### src/rtl/sbox_pkg.sv
// Shared types and sizing helpers for the buffered 1xN switch box.
package sbox_pkg;

   typedef enum logic [1:0] {
      RUN    = 2'd0,
      DRAIN  = 2'd1,
      SWITCH = 2'd2
   } state_e;

   function automatic int unsigned f_selw(input int unsigned nout);
      return (nout < 2) ? 1 : $clog2(nout);
   endfunction

   function automatic int unsigned f_cntw(input int unsigned depth);
      return $clog2(depth + 1);
   endfunction

endpackage

### src/rtl/sbox_elastic_buf.sv
// DEPTH-entry circular buffer with read-through head; push/pop are guarded against overflow/underflow.
module sbox_elastic_buf
   import sbox_pkg::*;
#(
   parameter int unsigned SIZE  = 32,
   parameter int unsigned DEPTH = 2,
   parameter int unsigned CNTW  = f_cntw(DEPTH)
) (
   input  logic            clock,
   input  logic            reset,
   input  logic            push,
   input  logic [SIZE-1:0] push_data,
   input  logic            pop,
   output logic [SIZE-1:0] rd_data,
   output logic            full,
   output logic            empty
);

   localparam int unsigned PTRW = $clog2(DEPTH);

   logic [PTRW-1:0] wr_ptr_q, wr_ptr_d;
   logic [PTRW-1:0] rd_ptr_q, rd_ptr_d;
   logic [CNTW-1:0] count_q, count_d;
   logic [SIZE-1:0] mem_q [DEPTH];
   logic [SIZE-1:0] mem_d [DEPTH];
   logic            push_ok;
   logic            pop_ok;

   always_comb begin
      full    = (count_q == CNTW'(DEPTH));
      empty   = (count_q == '0);
      push_ok = push && !full;
      pop_ok  = pop && !empty;
      rd_data = mem_q[rd_ptr_q];
   end

   always_comb begin
      mem_d    = mem_q;
      wr_ptr_d = wr_ptr_q;
      rd_ptr_d = rd_ptr_q;
      count_d  = count_q;
      if (push_ok) begin
         mem_d[wr_ptr_q] = push_data;
         wr_ptr_d        = wr_ptr_q + PTRW'(1);
      end
      if (pop_ok) begin
         rd_ptr_d = rd_ptr_q + PTRW'(1);
      end
      // Simultaneous push and pop leaves the occupancy unchanged.
      case ({push_ok, pop_ok})
         2'b10:   count_d = count_q + CNTW'(1);
         2'b01:   count_d = count_q - CNTW'(1);
         default: count_d = count_q;
      endcase
   end

   always_ff @(posedge clock) begin
      if (!reset) begin
         wr_ptr_q <= '0;
         rd_ptr_q <= '0;
         count_q  <= '0;
      end else begin
         wr_ptr_q <= wr_ptr_d;
         rd_ptr_q <= rd_ptr_d;
         count_q  <= count_d;
      end
   end

   // Payload storage needs no reset; occupancy alone decides validity.
   always_ff @(posedge clock) begin
      mem_q <= mem_d;
   end

endmodule

### src/rtl/sbox_1xn_buf.sv
// Buffered 1-to-NOUT switch box; a selection change drains buffered tokens to the old channel first.
module sbox_1xn_buf
   import sbox_pkg::*;
#(
   parameter int unsigned SIZE  = 32,
   parameter int unsigned NOUT  = 4,
   parameter int unsigned DEPTH = 2,
   parameter int unsigned SELW  = f_selw(NOUT)
) (
   input  logic                 clock,
   input  logic                 reset,
   input  logic [SIZE-1:0]      in1_data,
   input  logic                 in1_write,
   output logic                 in1_full_n,
   output logic [NOUT*SIZE-1:0] out_data,
   output logic [NOUT-1:0]      out_write,
   input  logic [NOUT-1:0]      out_full_n,
   input  logic [SELW-1:0]      sel,
   output logic                 cfg_busy,
   output logic                 sel_err
);

   state_e          state_q, state_d;
   logic [SELW-1:0] active_sel_q, active_sel_d;
   logic [SELW-1:0] pend_sel_q, pend_sel_d;
   logic            sel_err_q, sel_err_d;

   logic            push;
   logic            pop;
   logic            act_full_n;
   logic            sel_valid;
   logic            buf_full;
   logic            buf_empty;
   logic [SIZE-1:0] rd_data;

   sbox_elastic_buf #(
      .SIZE  (SIZE),
      .DEPTH (DEPTH)
   ) u_buf (
      .clock     (clock),
      .reset     (reset),
      .push      (push),
      .push_data (in1_data),
      .pop       (pop),
      .rd_data   (rd_data),
      .full      (buf_full),
      .empty     (buf_empty)
   );

   // Handshake and output demux; everything is held quiet while reset is low.
   always_comb begin
      act_full_n = 1'b0;
      for (int unsigned k = 0; k < NOUT; k++) begin
         if (active_sel_q == SELW'(k)) act_full_n = out_full_n[k];
      end
      in1_full_n = reset && (state_q == RUN) && !buf_full;
      push       = in1_write && in1_full_n;
      pop        = reset && !buf_empty && act_full_n;
      out_write  = '0;
      out_data   = '0;
      for (int unsigned k = 0; k < NOUT; k++) begin
         if (active_sel_q == SELW'(k)) begin
            out_write[k]           = pop;
            out_data[k*SIZE +: SIZE] = buf_empty ? '0 : rd_data;
         end
      end
      cfg_busy = (state_q != RUN);
      sel_err  = sel_err_q;
   end

   // Reconfiguration control: RUN -> DRAIN (until empty) -> SWITCH -> RUN.
   always_comb begin
      state_d      = state_q;
      active_sel_d = active_sel_q;
      pend_sel_d   = pend_sel_q;
      sel_err_d    = sel_err_q;
      sel_valid    = (32'(sel) < NOUT);
      case (state_q)
         RUN: begin
            if (!sel_valid) begin
               sel_err_d = 1'b1;
            end else if (sel != active_sel_q) begin
               pend_sel_d = sel;
               state_d    = DRAIN;
            end
         end
         DRAIN: begin
            if (buf_empty) state_d = SWITCH;
         end
         SWITCH: begin
            active_sel_d = pend_sel_q;
            state_d      = RUN;
         end
         default: state_d = RUN;
      endcase
   end

   always_ff @(posedge clock) begin
      if (!reset) begin
         state_q      <= RUN;
         active_sel_q <= '0;
         pend_sel_q   <= '0;
         sel_err_q    <= 1'b0;
      end else begin
         state_q      <= state_d;
         active_sel_q <= active_sel_d;
         pend_sel_q   <= pend_sel_d;
         sel_err_q    <= sel_err_d;
      end
   end

endmodule
### config.mk
export PLATFORM = ihp-sg13g2
export DESIGN_NAME = sbox_1xn_buf
export DESIGN_NICKNAME = d
export VERILOG_FILES = /design/src/rtl/sbox_pkg.sv /design/src/rtl/sbox_elastic_buf.sv /design/src/rtl/sbox_1xn_buf.sv
export SDC_FILE = /design/constraint.sdc
export NUM_CORES = 1
export LEC_CHECK = 0
export ABC_CLOCK_PERIOD_IN_PS = 1600
export BUFFER_PORTS_ARGS = -buffer_cell sg13g2_buf_2
export CORE_MARGIN = 24
export CORE_UTILIZATION = 51
export DETAILED_ROUTE_END_ITERATION = 8
export HOLD_SLACK_MARGIN = 0.15
export PLACE_DENSITY = 0.93
export SLEW_MARGIN = 40
export SYNTH_ARGS = -nofsm -noshare
export SYNTH_HDL_FRONTEND = slang
export SYNTH_SLANG_ARGS = --single-unit
export TNS_END_PERCENT = 50
### constraint.sdc
create_clock -name clock -period 1.6 [get_ports clock]
set_clock_uncertainty 0.05 [all_clocks]
set_input_delay 0.48 -clock clock [delete_from_list [all_inputs] [get_ports clock]]
set_output_delay 0.48 -clock clock [all_outputs]
set_load 0.02 [all_outputs]
Word level (Yosys, flattened, before mapping)
Cells that the tools add are included.

$mul: 0. Divide/modulo/power cells: 0. Reductions and logical operators: 17. Bitwise logic cells: 2. Shift operators: 0. Eq/ne operators: 11. Add/sub/neg operators: 4. Mux-type cells: 23. $lt $le $gt $ge: 3.

Operators by type and width (count): 32-bit 2-to-1 mux (9); 64-bit bitwise mux (1); 32-bit demux with 1-bit select (1); 2-bit == test (second input constant) (5); 1-bit logical AND (8); 1-bit 2-to-1 mux (8); 2-bit case mux with 2 select lines (2); 2-bit by 1-bit == test with 1-bit output (second input constant) (3); 2-bit logical NOT (3); 2-bit greater-or-equal comparator (second input constant) (2); 2-bit 2-to-1 mux (2); 1-bit inverter with 2-bit output (2); 2-bit AND reduction (2); 2-bit nonzero test (2); 1-bit adder (second input constant) (2); 2-bit by 1-bit adder with 2-bit output (second input constant) (1); 1-bit logical NOT (2); 2-bit by 1-bit < comparator with 1-bit output (second input constant) (1); 2-bit by 1-bit inequality test with 1-bit output (second input constant) (1); 2-bit inequality test (1); 2-bit inequality test (second input constant) (1); 2-bit by 1-bit subtractor with 2-bit output (second input constant) (1).

ROM bits: 0. Bits of input ports: 41. Register bits: 74. Logic and storage cells: 68. Bits in writable memories: 0. Output and inout bits: 135. Bits in latches: 0. Memories: 0.

Logic depth before layout (Yosys ltp)
Gate-level depths: netlist (run 1).

Depth in word-level cells: 9. Mapped depth: 5. Depth with buffers taken out: 4.

Cells and area by module
A second synthesis (run 1) with hierarchy kept.

Cells, all modules: 422. Area total of the unflattened synthesis: 7547.9 µm².

By module, submodules not included: sbox_elastic_buf (area each 5465.0 µm², seq. area each 3331.2 µm², instances 1, cells an instance 200); sbox_1xn_buf (area each 2082.9 µm², seq. area each 293.9 µm², instances 1, cells an instance 222).

Worst setup path before layout (run 1)
No wires, ideal clock.

Kind: input-to-output. Start: input out_full_n[2]. End: output out_write[0]. Slack: 0.061 ns. Arrival: 1.009 ns. Required time: 1.070 ns. Stages on the path: 3. Path buffers: 0. Cell sequence: mux4_1 -> nand3_1 -> nor2_1.

Longest elaborated chain between the ends: 4.

Ends and longest elaborated chain: start: declaration (RTL line sbox_1xn_buf.sv:17) `input logic [NOUT-1:0] out_full_n,`; 1-bit 2-to-1 mux (2 in a row) (RTL line sbox_1xn_buf.sv:54) `if (active_sel_q == SELW'(k)) act_full_n = out_full_n[k];`; 1-bit logical AND (RTL line sbox_1xn_buf.sv:58) `pop = reset && !buf_empty && act_full_n;`; 1-bit 2-to-1 mux (RTL line sbox_1xn_buf.sv:62) `if (active_sel_q == SELW'(k)) begin`; end: declaration (RTL line sbox_1xn_buf.sv:16) `output logic [NOUT-1:0] out_write,`.

No other way between the ends.

Worst setup path after layout (run 1)
Start: register u_buf.rd_ptr_q. End: output out_data[102].

Longest elaborated chain between the ends: 6.

Ends and longest elaborated chain: start: declaration (RTL line sbox_elastic_buf.sv:22) `logic [PTRW-1:0] rd_ptr_q, rd_ptr_d;`; start signal: assignment (RTL line sbox_elastic_buf.sv:64) `rd_ptr_q <= rd_ptr_d;`; 1-bit inverter with 2-bit output (not written as such) (RTL line sbox_elastic_buf.sv:34) `rd_data = mem_q[rd_ptr_q];`; 32-bit 2-to-1 mux (not written as such) (3 in a row) (RTL line sbox_elastic_buf.sv:34); 32-bit 2-to-1 mux (RTL line sbox_1xn_buf.sv:64) `out_data[k*SIZE +: SIZE] = buf_empty ? '0 : rd_data;`; 32-bit 2-to-1 mux (RTL line sbox_1xn_buf.sv:62); end: declaration (RTL line sbox_1xn_buf.sv:15) `output logic [NOUT*SIZE-1:0] out_data,`.

No other way between the ends. The select of a mux whose other input is x is not followed.

==> out/results.tsv, run 1 <==
stage	metric	value	unit
cells_and_area	most frequent cells in the layout	122 x buf_2, 109 x buf_8, 99 x mux2_1	
placed_design	Port Buffers	174	
detailed_routing	Avg WL per Cell	34.6	um
floorplanning	floorplan core area	0.0141	mm^2
min_path	Hold Path Cell Cnt	1	
logic_synthesis	Gate Count Post-Synth	416	
clocking	TritonCTS buffer count	17	
logic_synthesis	main combinational cell family by area after synthesis	multiplexers	
clocking	H-tree levels	4	
floorplanning	Die ar.	0.0284	mm^2
floorplanning	Initial Util	0.526	
logic_synthesis	Seq/Total Area, Yosys	0.490	
timing	FMAX	0.558	GHz
logic_synthesis	post-synthesis mux area share	0.254	
cells_and_area	Nets	756	
timing	max-fanout violation count	1	
logic_synthesis	post-synth cell types	28	
timing	fin crit period	1.79	ns
timing	min setup slack post-route	-0.193	ns
placed_design	pre-CTS setup slack	-0.000396	ns
timing	Worst slew margin	0.924	
timing	Max Slew Vio Count	0	
worst_setup_path	kind of critical path	reg -> out	
power	Sequential Power Share	0.577	
cells_and_area	fin area	0.0121	mm^2
clocking	CTS tree	done	
placed_design	HPWL Detailed	16000	um
timing	Hold Vio Cnt, Final	0	
clocking	clock root cell	buf_4	
logic_synthesis	number of synthesized register bits	74	
global_routing	largest net degree at the start of global routing	17	
timing	post-route clock period utilization	1.12	
worst_setup_path	crit-path max FO	6	
detailed_routing	wl on Metal2	14500	um
cells_and_area	Antenna Cells	0	
detailed_routing	Metal4 Wirelength	1980	um
logic_synthesis	xor/xnor cell area share of the yosys netlist	0.00785	
detailed_routing	Metal3 wire len	8420	um
detailed_routing	drt total wl	24900	um
outcome	status	finished, violations left	
power	Power Density	507	mW/mm^2
global_routing	first-pass GRT wire length	32800	um
worst_setup_path	Worst Path Arrival	1.26	ns
detailed_routing	Final ANT Viol Nets	0	
placed_design	DP Area	0.00976	mm^2
clocking	clock sink total	74	
detailed_routing	Residual DRC	0	
logic_synthesis	Synth Area per Inst	17.8	um^2
detailed_routing	vias	4232	
cells_and_area	commonest non-fill, non-tap cell in the layout	buf_2	
power	clock power share	0.209	
global_routing	number of global-route vias before repair	3980	
logic_synthesis	simple logic cell fraction of the synthesized area	0.197	
floorplanning	TAP cells	0	
power	Tot Pwr	6.12	mW
floorplanning	# IOs	176	
power	Peak VDD IR	8.38	mV
logic_synthesis	warnings from Yosys	1	
timing	RSZ-0062 raised after global routing	true	
placed_design	Placer Congestion	0.620	
power	Static Leak	279	nW
floorplanning	Die Y	168	um
logic_synthesis	Netlist Area Pre-Place	0.00739	mm^2
worst_setup_path	CP endpoint kind	primary output	
power	combinational power share	0.214	
outcome	failing checks	fanout limit, setup timing	
worst_setup_path	FF-to-FF setup slack	0.20	ns
power	P_int	4.79	mW
global_routing	All-Layer GR Usage	0.106	
detailed_routing	vias per inst	5.89	
power	Sw Ratio	0.218	
min_path	min-delay worst type	reg -> reg	
global_routing	total gr overflow	0	
clocking	hold buffer count at cts	0	
cells_and_area	share of layout cells above drive strength 1	0.516	
logic_synthesis	Compound-Gate Fraction of Synth Area	0.00736	
worst_setup_path	CP Data Required Time	1.07	ns
clocking	Worst-Skew Late Latency	0.33	ns
power	Psw	1.33	mW
global_routing	antenna violations before repair	0	
cells_and_area	FILL cells	407	
run	max-cap violation count	0	
timing	Final setup viols	132	
floorplanning	Die Width	168	um
logic_synthesis	main flop type after synthesis	dfrbpq_1	
timing	final hold slack	0.266	ns
clocking	Worst-path clk slew	0.03	ns
detailed_routing	First-pass DRT Iterations	5	
worst_setup_path	startpoint types	register	
worst_setup_path	R2R depth	7	
timing	Worst-Margin Slew	0.191	ns
floorplanning	Rows	31	
cells_and_area	Area Overhead vs Synth	63.3	%
clocking	CTS Buffer Depth	2	
detailed_routing	drt initial violations	377	
[final cells by class]
cell class                      count  area, um^2  area share
Inverter                            3        16.3     0.00135
Sequential cell                    74        3630       0.301
Multi-Input combinational cell    304        3880       0.321
Tie cell                           75         544      0.0451
Timing Repair Buffer              240        3580       0.296
Clock buffer                       17         392      0.0325
Clock inverter                      6        32.7     0.00271
[metrics by stage]
step	utilization	setup TNS, ns	std cells
2_1_floorplan	-	0	489
3_3_place_gp	0.694	0	680
3_5_place_dp	0.694	-0.000396	680
4_1_cts	0.818	-9.32	715
5_1_grt	0.859	-21.85	719
6_report	0.859	-12.39	719
[worst max-delay path, stage by stage (launching register included)]
cell,delay [ns]
dfrbpq_2,0.26
buf_8,0.12
mux2_1,0.16
nand2_2,0.12
nor2_1,0.12
buf_2,0.14
[layer usage]
layer   part of all wire  track usage  vias up
Metal5                 0            0        -
Metal4             0.079      0.00917        0
Metal3              0.34        0.130      260
Metal2              0.58        0.305     2015
Metal1                 -            -     1957
[what timing repair did]
item | in CTS | in global routing
endpoints found under the setup margin | 132 | 133
pin swaps | 54 | 43
gates resized for setup | 178 | 66
setup buffers | 12 | 5
[power by group through the flow]
stage	combinational [mW]	sequential (mW)	clock, mW
final	1.31	3.53	1.28
after global routing	1.39	3.58	1.36
after CTS	1.18	3.51	1.28
after detailed placement	1.03	3.53	0
after global placement	0.999	3.50	0
after floorplan	0.772	3.45	0
[synth_stat cells (2+ instances only)]
master,count,area (um^2)
inv_1,3,16.3
o21ai_1,4,36.3
dfrbpq_1,74,3630
buf_1,26,189
nor2_2,2,21.8
and2_1,4,36.3
nor2b_1,2,18.1
nand2b_1,4,36.3
or2_1,2,18.1
buf_8,3,70.8
nand2_1,36,261
mux2_2,2,39.9
nor2_1,134,973
a21oi_1,2,18.1
buf_2,4,36.3
xor2_1,3,43.5
nand3_1,2,18.1
mux2_1,99,1800
[state kept, by name, indices dropped and copies added, names as in the netlist]
register / flops
pend_sel_q: 2
u_buf.rd_ptr_q: 1
state_q: 2
active_sel_q: 2
u_buf.mem_q: 64
u_buf.count_q: 2
u_buf.wr_ptr_q: 1
[final timing paths]
| check | start | endpoint |
|---|---|---|
| hold reg to reg | u_buf.mem_q[15] | u_buf.mem_q[15] |
| setup / recovery | u_buf.rd_ptr_q | out_data[102] |
| setup reg to reg | u_buf.count_q[0] | u_buf.mem_q[39] |
| hold / removal | u_buf.mem_q[15] | u_buf.mem_q[15] |
[cells by family after synthesis]
logic type | after synthesis
AND/OR/NAND/NOR | 192
multiplexers | 102
flip-flops | 74
buffers and inverters | 36
AO/OA/AOI/OAI | 6
XOR/XNOR | 4
other | 2
No activity file was read; power rests on OpenSTA's default activity.
==> run 2: changes to the inputs <==
--- a/config.mk
+++ b/config.mk
@@ -9,11 +9,13 @@
 export BUFFER_PORTS_ARGS = -buffer_cell sg13g2_buf_2
 export CORE_MARGIN = 24
 export CORE_UTILIZATION = 51
+export CTS_CLUSTER_DIAMETER = 120
 export DETAILED_ROUTE_END_ITERATION = 8
 export HOLD_SLACK_MARGIN = 0.15
-export PLACE_DENSITY = 0.93
+export PLACE_DENSITY = 0.92
 export SLEW_MARGIN = 40
 export SYNTH_ARGS = -nofsm -noshare
 export SYNTH_HDL_FRONTEND = slang
+export SYNTH_HIERARCHICAL = 1
 export SYNTH_SLANG_ARGS = --single-unit
 export TNS_END_PERCENT = 50
==> out/results.tsv, run 2 <==
stage	metric	value	unit	change
logic_synthesis	warnings from Yosys	4		was 1
detailed_routing	drt initial violations	303		was 377
floorplanning	Rows	31		unchanged
logic_synthesis	post-synth cell types	28		unchanged
clocking	hold buffer count at cts	0		unchanged
timing	max-fanout violation count	1		unchanged
cells_and_area	fin cells	719		unchanged
detailed_routing	vias per inst	5.75		was 5.89
global_routing	first-pass GRT wire length	30100	um	was 32800 um
cells_and_area	share of layout cells above drive strength 1	0.474		was 0.516
placed_design	Port Buffers	174		unchanged
clocking	H-tree levels	4		unchanged
detailed_routing	First-pass DRT Iterations	4		was 5
floorplanning	floorplan core area	0.0142	mm^2	was 0.0141 mm^2
cells_and_area	most frequent cells in the layout	158 x buf_2, 99 x mux2_1, 75 x nor2_1		was 122 x buf_2, 109 x buf_8, 99 x mux2_1
logic_synthesis	most common cell in the netlist	nor2_1		unchanged
placed_design	HPWL Detailed	16800	um	was 16000 um
min_path	min-delay worst type	reg -> reg		unchanged
timing	fin crit period	1.74	ns	was 1.79 ns
timing	setup tns final	-8.79	ns	was -12.39 ns
detailed_routing	Residual DRC	0		unchanged
floorplanning	TAP cells	0		unchanged
logic_synthesis	top cell type's share of synthesized area	0.480		was 0.490
detailed_routing	wl on Metal2	13700	um	was 14500 um
global_routing	largest net degree at the start of global routing	17		unchanged
logic_synthesis	Seq/Total Area, Yosys	0.480		was 0.490
min_path	hold_sp	u_buf/mem_q[35]		was u_buf.mem_q[15]
power	Peak VDD IR	5.96	mV	was 8.38 mV
worst_setup_path	crit path cell chain	mux4_1 > nand3b_1 > buf_4 > nor2_2 > buf_8		was buf_8 > mux2_1 > nand2_2 > nor2_1 > buf_2
outcome	failing checks	fanout limit, setup timing		unchanged
clocking	clock root cell	buf_4		unchanged
floorplanning	Die Y	170	um	was 168 um
timing	Hold Vio Cnt, Final	0		unchanged
cells_and_area	max reg flops	64		unchanged
worst_setup_path	slowest CP cell	dfrbpq_2		unchanged
clocking	Worst-Skew Late Latency	0.33	ns	about the same
clocking	CTS Buffer Depth	2		unchanged
timing	Worst-Margin Slew	0.191	ns	about the same
logic_synthesis	Netlist Area Pre-Place	0.00755	mm^2	was 0.00739 mm^2
power	Power Density	520	mW/mm^2	was 507 mW/mm^2
worst_setup_path	startpoint types	register		unchanged
detailed_routing	Metal3 wire len	8000	um	was 8420 um
placed_design	placed cells	687		was 680
detailed_routing	vias	4135		was 4232
worst_setup_path	kind of critical path	reg -> out		unchanged
worst_setup_path	crit path from	active_sel_q[0]		was u_buf.rd_ptr_q
run	max-cap violation count	0		unchanged
floorplanning	Die ar.	0.0288	mm^2	was 0.0284 mm^2
floorplanning	Initial Util	0.530		was 0.526
detailed_routing	Final ANT Viol Nets	0		unchanged
clocking	Worst-path clk slew	0.03	ns	about the same
cells_and_area	Nets	756		unchanged
global_routing	number of global-route vias before repair	3891		was 3980
floorplanning	# IOs	176		unchanged
timing	min setup slack post-route	-0.136	ns	was -0.193 ns
worst_setup_path	worst stage delay on the critical path	0.23	ns	was 0.26 ns
worst_setup_path	CP endpoint kind	primary output		unchanged
global_routing	All-Layer GR Usage	0.0953		was 0.106
logic_synthesis	Post-synth top cells	135 x nor2_1, 99 x mux2_1, 74 x dfrbpq_1		was 134 x nor2_1, 99 x mux2_1, 74 x dfrbpq_1
power	Tot Pwr	5.89	mW	was 6.12 mW
detailed_routing	top sig layer	Metal4		unchanged
logic_synthesis	Synth Area per Inst	17.9	um^2	was 17.8 um^2
floorplanning	Die Width	170	um	was 168 um
cells_and_area	Biggest register	u_buf/mem_q		was u_buf.mem_q
clocking	TritonCTS buffer count	17		unchanged
logic_synthesis	Gate Count Post-Synth	422		was 416
cells_and_area	Antenna Cells	0		unchanged
clocking	CTS tree	done		unchanged
detailed_routing	drt total wl	23100	um	was 24900 um
timing	Max Slew Vio Count	0		unchanged
worst_setup_path	crit-path max FO	7		was 6
detailed_routing	Avg WL per Cell	32.1	um	was 34.6 um
worst_setup_path	Worst Path Arrival	1.21	ns	was 1.26 ns
outcome	status	finished, violations left		unchanged
logic_synthesis	number of synthesized register bits	74		unchanged
cells_and_area	commonest non-fill, non-tap cell in the layout	buf_2		unchanged
logic_synthesis	largest area contributor in the netlist	dfrbpq_1		unchanged
timing	FMAX	0.576	GHz	was 0.558 GHz
cells_and_area	Area Overhead vs Synth	50.2	%	was 63.3%
placed_design	Placer Congestion	0.592		was 0.620
global_routing	total gr overflow	0		unchanged
logic_synthesis	Synth area leaders	dfrbpq_1 48%, mux2_1 24%, nor2_1 13%		was dfrbpq_1 49%, mux2_1 24%, nor2_1 13%
timing	RSZ-0062 raised after global routing	true		unchanged
power	Static Leak	296	nW	was 279 nW
timing	Worst slew margin	0.924		about the same
worst_setup_path	worst reg2reg startpoint	u_buf/count_q[0]		was u_buf.count_q[0]
clocking	clock sink total	74		unchanged
detailed_routing	Metal4 Wirelength	1360	um	was 1980 um
timing	post-route clock period utilization	1.09		was 1.12
global_routing	antenna violations before repair	0		unchanged
logic_synthesis	main flop type after synthesis	dfrbpq_1		unchanged
worst_setup_path	CP Data Required Time	1.07	ns	about the same
timing	Final setup viols	133		was 132
run 2: cell types whose count changed after synthesis, sizes merged, moves of 2 or more:
cell | previous run | this run
a21o | 0 | 2
a21oi | 2 | 6
and2 | 4 | 8
buf | 33 | 31
inv | 3 | 5
nand2 | 36 | 1
nand2b | 4 | 39
nand3b | 1 | 3
o21ai | 4 | 2
xor2 | 3 | 1
run 2: per-stage QoR:
step | cell area [um^2] | utilization | hold slack (ns) | setup WS, ns
2_1_floorplan | 8080 | - | 0.249 | 0.0123
3_3_place_gp | 9830 | 0.691 | 0.258 | 0.0333
3_5_place_dp | 9830 | 0.691 | 0.261 | -0.0662
4_1_cts | 10500 | 0.739 | 0.260 | -0.149
5_1_grt | 11300 | 0.797 | 0.261 | -0.194
6_report | 11300 | 0.797 | 0.270 | -0.136
run 2: cells by family (layout without fill, tap and decap cells):
| logic type | count (synthesis) | after routing | synth area share |
|---|---|---|---|
| buf+inv | 36 | 261 | 0.0457 |
| flops | 74 | 74 | 0.480 |
| xor+xnor | 3 | 3 | 0.00577 |
| simple gates | 194 | 194 | 0.204 |
| compound gates | 10 | 10 | 0.0130 |
| other cells | 3 | 75 | 0.00288 |
| mux | 102 | 102 | 0.248 |
run 2: cell type report:
cell class,count,area [um^2]
multi-input cells,309,3960
clock buffers,17,392
fillers,515,2890
tie cells,75,544
inverters,5,36.3
repair buffers,233,2740
clock inverters,6,32.7
flip-flops and latches,74,3630
run 2: report_power, final:
group / switching (mW) / total, mW / internal [mW]
clock: 0.526 / 1.29 / 0.764
combinational: 0.475 / 1.11 / 0.630
sequential: 0.224 / 3.50 / 3.27
total: 1.22 / 5.89 / 4.67
run 2: path summary, 6_finish.rpt:
check / depth (start not counted) / to / slack [ns]
setup reg to reg: 10 / u_buf/mem_q[51] / 0.05
hold reg to reg: 1 / u_buf/mem_q[35] / 0.27
setup / recovery: 5 / out_write[1] / -0.14
hold / removal: 1 / u_buf/mem_q[35] / 0.27
run 2: critical path, delay by kind of cell (launching register included):
family,cells,cell delay [ns]
multiplexers,1,0.23
flip-flops,1,0.23
AND/OR/NAND/NOR,2,0.19
buffers and inverters,2,0.22
run 2: metal layers:
metal / vias up / global-route usage
Metal1: 1950 / -
Metal2: 2016 / 0.272
Metal3: 169 / 0.124
Metal4: 0 / 0.00172
Metal5: - / 0
run 2: timing repair:
item                                   4_1_cts  5_1_grt
endpoints found under the hold margin        0        0
setup buffers                                6        3
pin swaps                                   51       13
resized for setup                           53      122
setup endpoints to repair                  132      133
==> run 3: changes to the inputs <==
--- a/config.mk
+++ b/config.mk
@@ -6,13 +6,13 @@
 export NUM_CORES = 1
 export LEC_CHECK = 0
 export ABC_CLOCK_PERIOD_IN_PS = 1600
-export BUFFER_PORTS_ARGS = -buffer_cell sg13g2_buf_2
 export CORE_MARGIN = 24
-export CORE_UTILIZATION = 51
+export CORE_UTILIZATION = 55
 export CTS_CLUSTER_DIAMETER = 120
 export DETAILED_ROUTE_END_ITERATION = 8
+export DONT_BUFFER_PORTS = 1
 export HOLD_SLACK_MARGIN = 0.15
-export PLACE_DENSITY = 0.92
+export PLACE_DENSITY = 0.83
 export SLEW_MARGIN = 40
 export SYNTH_ARGS = -nofsm -noshare
 export SYNTH_HDL_FRONTEND = slang
==> out/results.tsv, run 3 (synthesis gave the netlist of run 2 again) <==
stage	metric	value	unit	change
detailed_routing	Metal4 Wirelength	867	um	was 1360 um
timing	RSZ-0062 raised after global routing	true		unchanged
floorplanning	Rows	30		was 31
detailed_routing	drt initial violations	254		was 303
placed_design	Placer Congestion	0.596		was 0.592
clocking	hold buffer count at cts	0		unchanged
clocking	CTS Buffer Depth	2		unchanged
timing	Final setup viols	132		was 133
clocking	TritonCTS buffer count	17		unchanged
cells_and_area	fin area	0.0111	mm^2	was 0.0113 mm^2
worst_setup_path	Worst Path Arrival	1.24	ns	was 1.21 ns
clocking	Worst-path clk slew	0.03	ns	about the same
floorplanning	# IOs	176		unchanged
min_path	min-delay worst type	in -> reg		was reg -> reg
cells_and_area	Biggest register	u_buf/mem_q		unchanged
global_routing	first-pass GRT wire length	28000	um	was 30100 um
clocking	clock root cell	buf_4		unchanged
floorplanning	TAP cells	0		unchanged
detailed_routing	Metal3 wire len	8290	um	was 8000 um
cells_and_area	FILL cells	406		was 515
placed_design	DP Area	0.00932	mm^2	was 0.00983 mm^2
detailed_routing	Avg WL per Cell	31.4	um	was 32.1 um
floorplanning	Initial Util	0.568		was 0.530
worst_setup_path	startpoint types	register		unchanged
floorplanning	Die Width	165	um	was 170 um
outcome	status	finished, violations left		unchanged
timing	Hold Vio Cnt, Final	0		unchanged
timing	Worst slew margin	0.925		was 0.924
global_routing	total gr overflow	0		unchanged
global_routing	number of global-route vias before repair	3736		was 3891
detailed_routing	Residual DRC	0		unchanged
timing	Max Slew Vio Count	0		unchanged
global_routing	antenna violations before repair	0		unchanged
cells_and_area	final standard cell utilization of the core	0.833		was 0.797
timing	fin crit period	1.77	ns	was 1.74 ns
global_routing	largest net degree at the start of global routing	17		unchanged
detailed_routing	vias	3812		was 4135
clocking	CTS tree	done		unchanged
cells_and_area	fin cells	674		was 719
placed_design	Port Buffers	0		was 174
floorplanning	floorplan core area	0.0133	mm^2	was 0.0142 mm^2
outcome	failing checks	fanout limit, setup timing		unchanged
placed_design	placed cells	630		was 687
worst_setup_path	crit-path max FO	8		was 7
cells_and_area	Antenna Cells	0		unchanged
power	Static Leak	263	nW	was 296 nW
power	Power Density	525	mW/mm^2	was 520 mW/mm^2
worst_setup_path	CP Data Required Time	1.07	ns	about the same
floorplanning	Die Y	165	um	was 170 um
detailed_routing	vias per inst	5.66		was 5.75
cells_and_area	max reg flops	64		unchanged
worst_setup_path	CP endpoint kind	primary output		unchanged
clocking	Worst-Skew Late Latency	0.33	ns	about the same
detailed_routing	Final ANT Viol Nets	0		unchanged
detailed_routing	drt total wl	21200	um	was 23100 um
cells_and_area	most frequent cells in the layout	112 x buf_2, 99 x mux2_1, 85 x nor2_2		was 158 x buf_2, 99 x mux2_1, 75 x nor2_1
detailed_routing	First-pass DRT Iterations	4		unchanged
placed_design	HPWL Detailed	15700	um	was 16800 um
clocking	clock sink total	74		unchanged
run	max-cap violation count	0		unchanged
power	Peak VDD IR	7.78	mV	was 5.96 mV
power	Tot Pwr	5.81	mW	was 5.89 mW
timing	max-fanout violation count	1		unchanged
floorplanning	Die ar.	0.0273	mm^2	was 0.0288 mm^2
timing	final hold slack	0.189	ns	was 0.270 ns
worst_setup_path	kind of critical path	reg -> out		unchanged
worst_setup_path	R2R depth	9		was 10
min_path	Hold Path Cell Cnt	1		unchanged
cells_and_area	Nets	711		was 756
global_routing	All-Layer GR Usage	0.0955		was 0.0953
cells_and_area	share of layout cells above drive strength 1	0.466		was 0.474
timing	min setup slack post-route	-0.170	ns	was -0.136 ns
timing	post-route clock period utilization	1.11		was 1.09
timing	Worst-Margin Slew	0.187	ns	was 0.191 ns
cells_and_area	Area Overhead vs Synth	46.6	%	was 50.2%
clocking	H-tree levels	4		unchanged
timing	FMAX	0.565	GHz	was 0.576 GHz
cells_and_area	commonest non-fill, non-tap cell in the layout	buf_2		unchanged
detailed_routing	wl on Metal2	12000	um	was 13700 um
-- run 3: final timing paths --
| check | from | to | slack, ns |
|---|---|---|---|
| max | u_buf/rd_ptr_q | out_data[12] | -0.17 |
| min | reset | active_sel_q[0] | 0.19 |
| max reg2reg | u_buf/count_q[0] | u_buf/mem_q[23] | 0.08 |
| min reg2reg | u_buf/mem_q[28] | u_buf/mem_q[28] | 0.27 |
-- run 3: layout make-up --
cell class	count	area [um^2]	share of cell area
clock buffers	17	392	0.0354
clock inverters	6	32.7	0.00295
inverters	5	36.3	0.00328
multi-input cells	309	4050	0.366
flip-flops and latches	74	3630	0.328
tie cells	75	544	0.0492
repair buffers	188	2380	0.215
-- run 3: metrics by stage --
| stage | worst slack (ns) | TNS [ns] |
|---|---|---|
| 6_report | -0.170 | -9.34 |
| 5_1_grt | -0.261 | -18.78 |
| 3_3_place_gp | 0.0690 | 0 |
| 4_1_cts | -0.164 | -14.57 |
| 2_1_floorplan | 0.0123 | 0 |
| 3_5_place_dp | 0.0462 | 0 |
-- run 3: critical path, stage by stage (launching register included) --
cell and delay (ns):
dfrbpq_2 0.22, buf_1 0.09, buf_8 0.09, mux2_1 0.13, nand2b_1 0.13, nor2_1 0.11, buf_2 0.14
-- run 3: where the power goes --
group          total [mW]  switching (mW)  internal [mW]
clock network        1.27           0.502          0.764
logic                1.06           0.444          0.620
registers            3.48           0.207           3.27
total                5.81            1.15           4.66
-- run 3: per-layer routing --
metal   share of wire  vias up  GRT usage
Metal5              0        -          0
Metal1              -     1859          -
Metal2           0.57     1809      0.261
Metal4          0.041        0   0.000169
Metal3           0.39      144      0.136
-- run 3: repair_timing --
item                                   4_1_cts  5_1_grt
endpoints found under the hold margin        0        0
setup endpoints to repair                  132      155
gates resized for setup                     65      144
pin swaps                                   70       15
setup buffers                                9       13
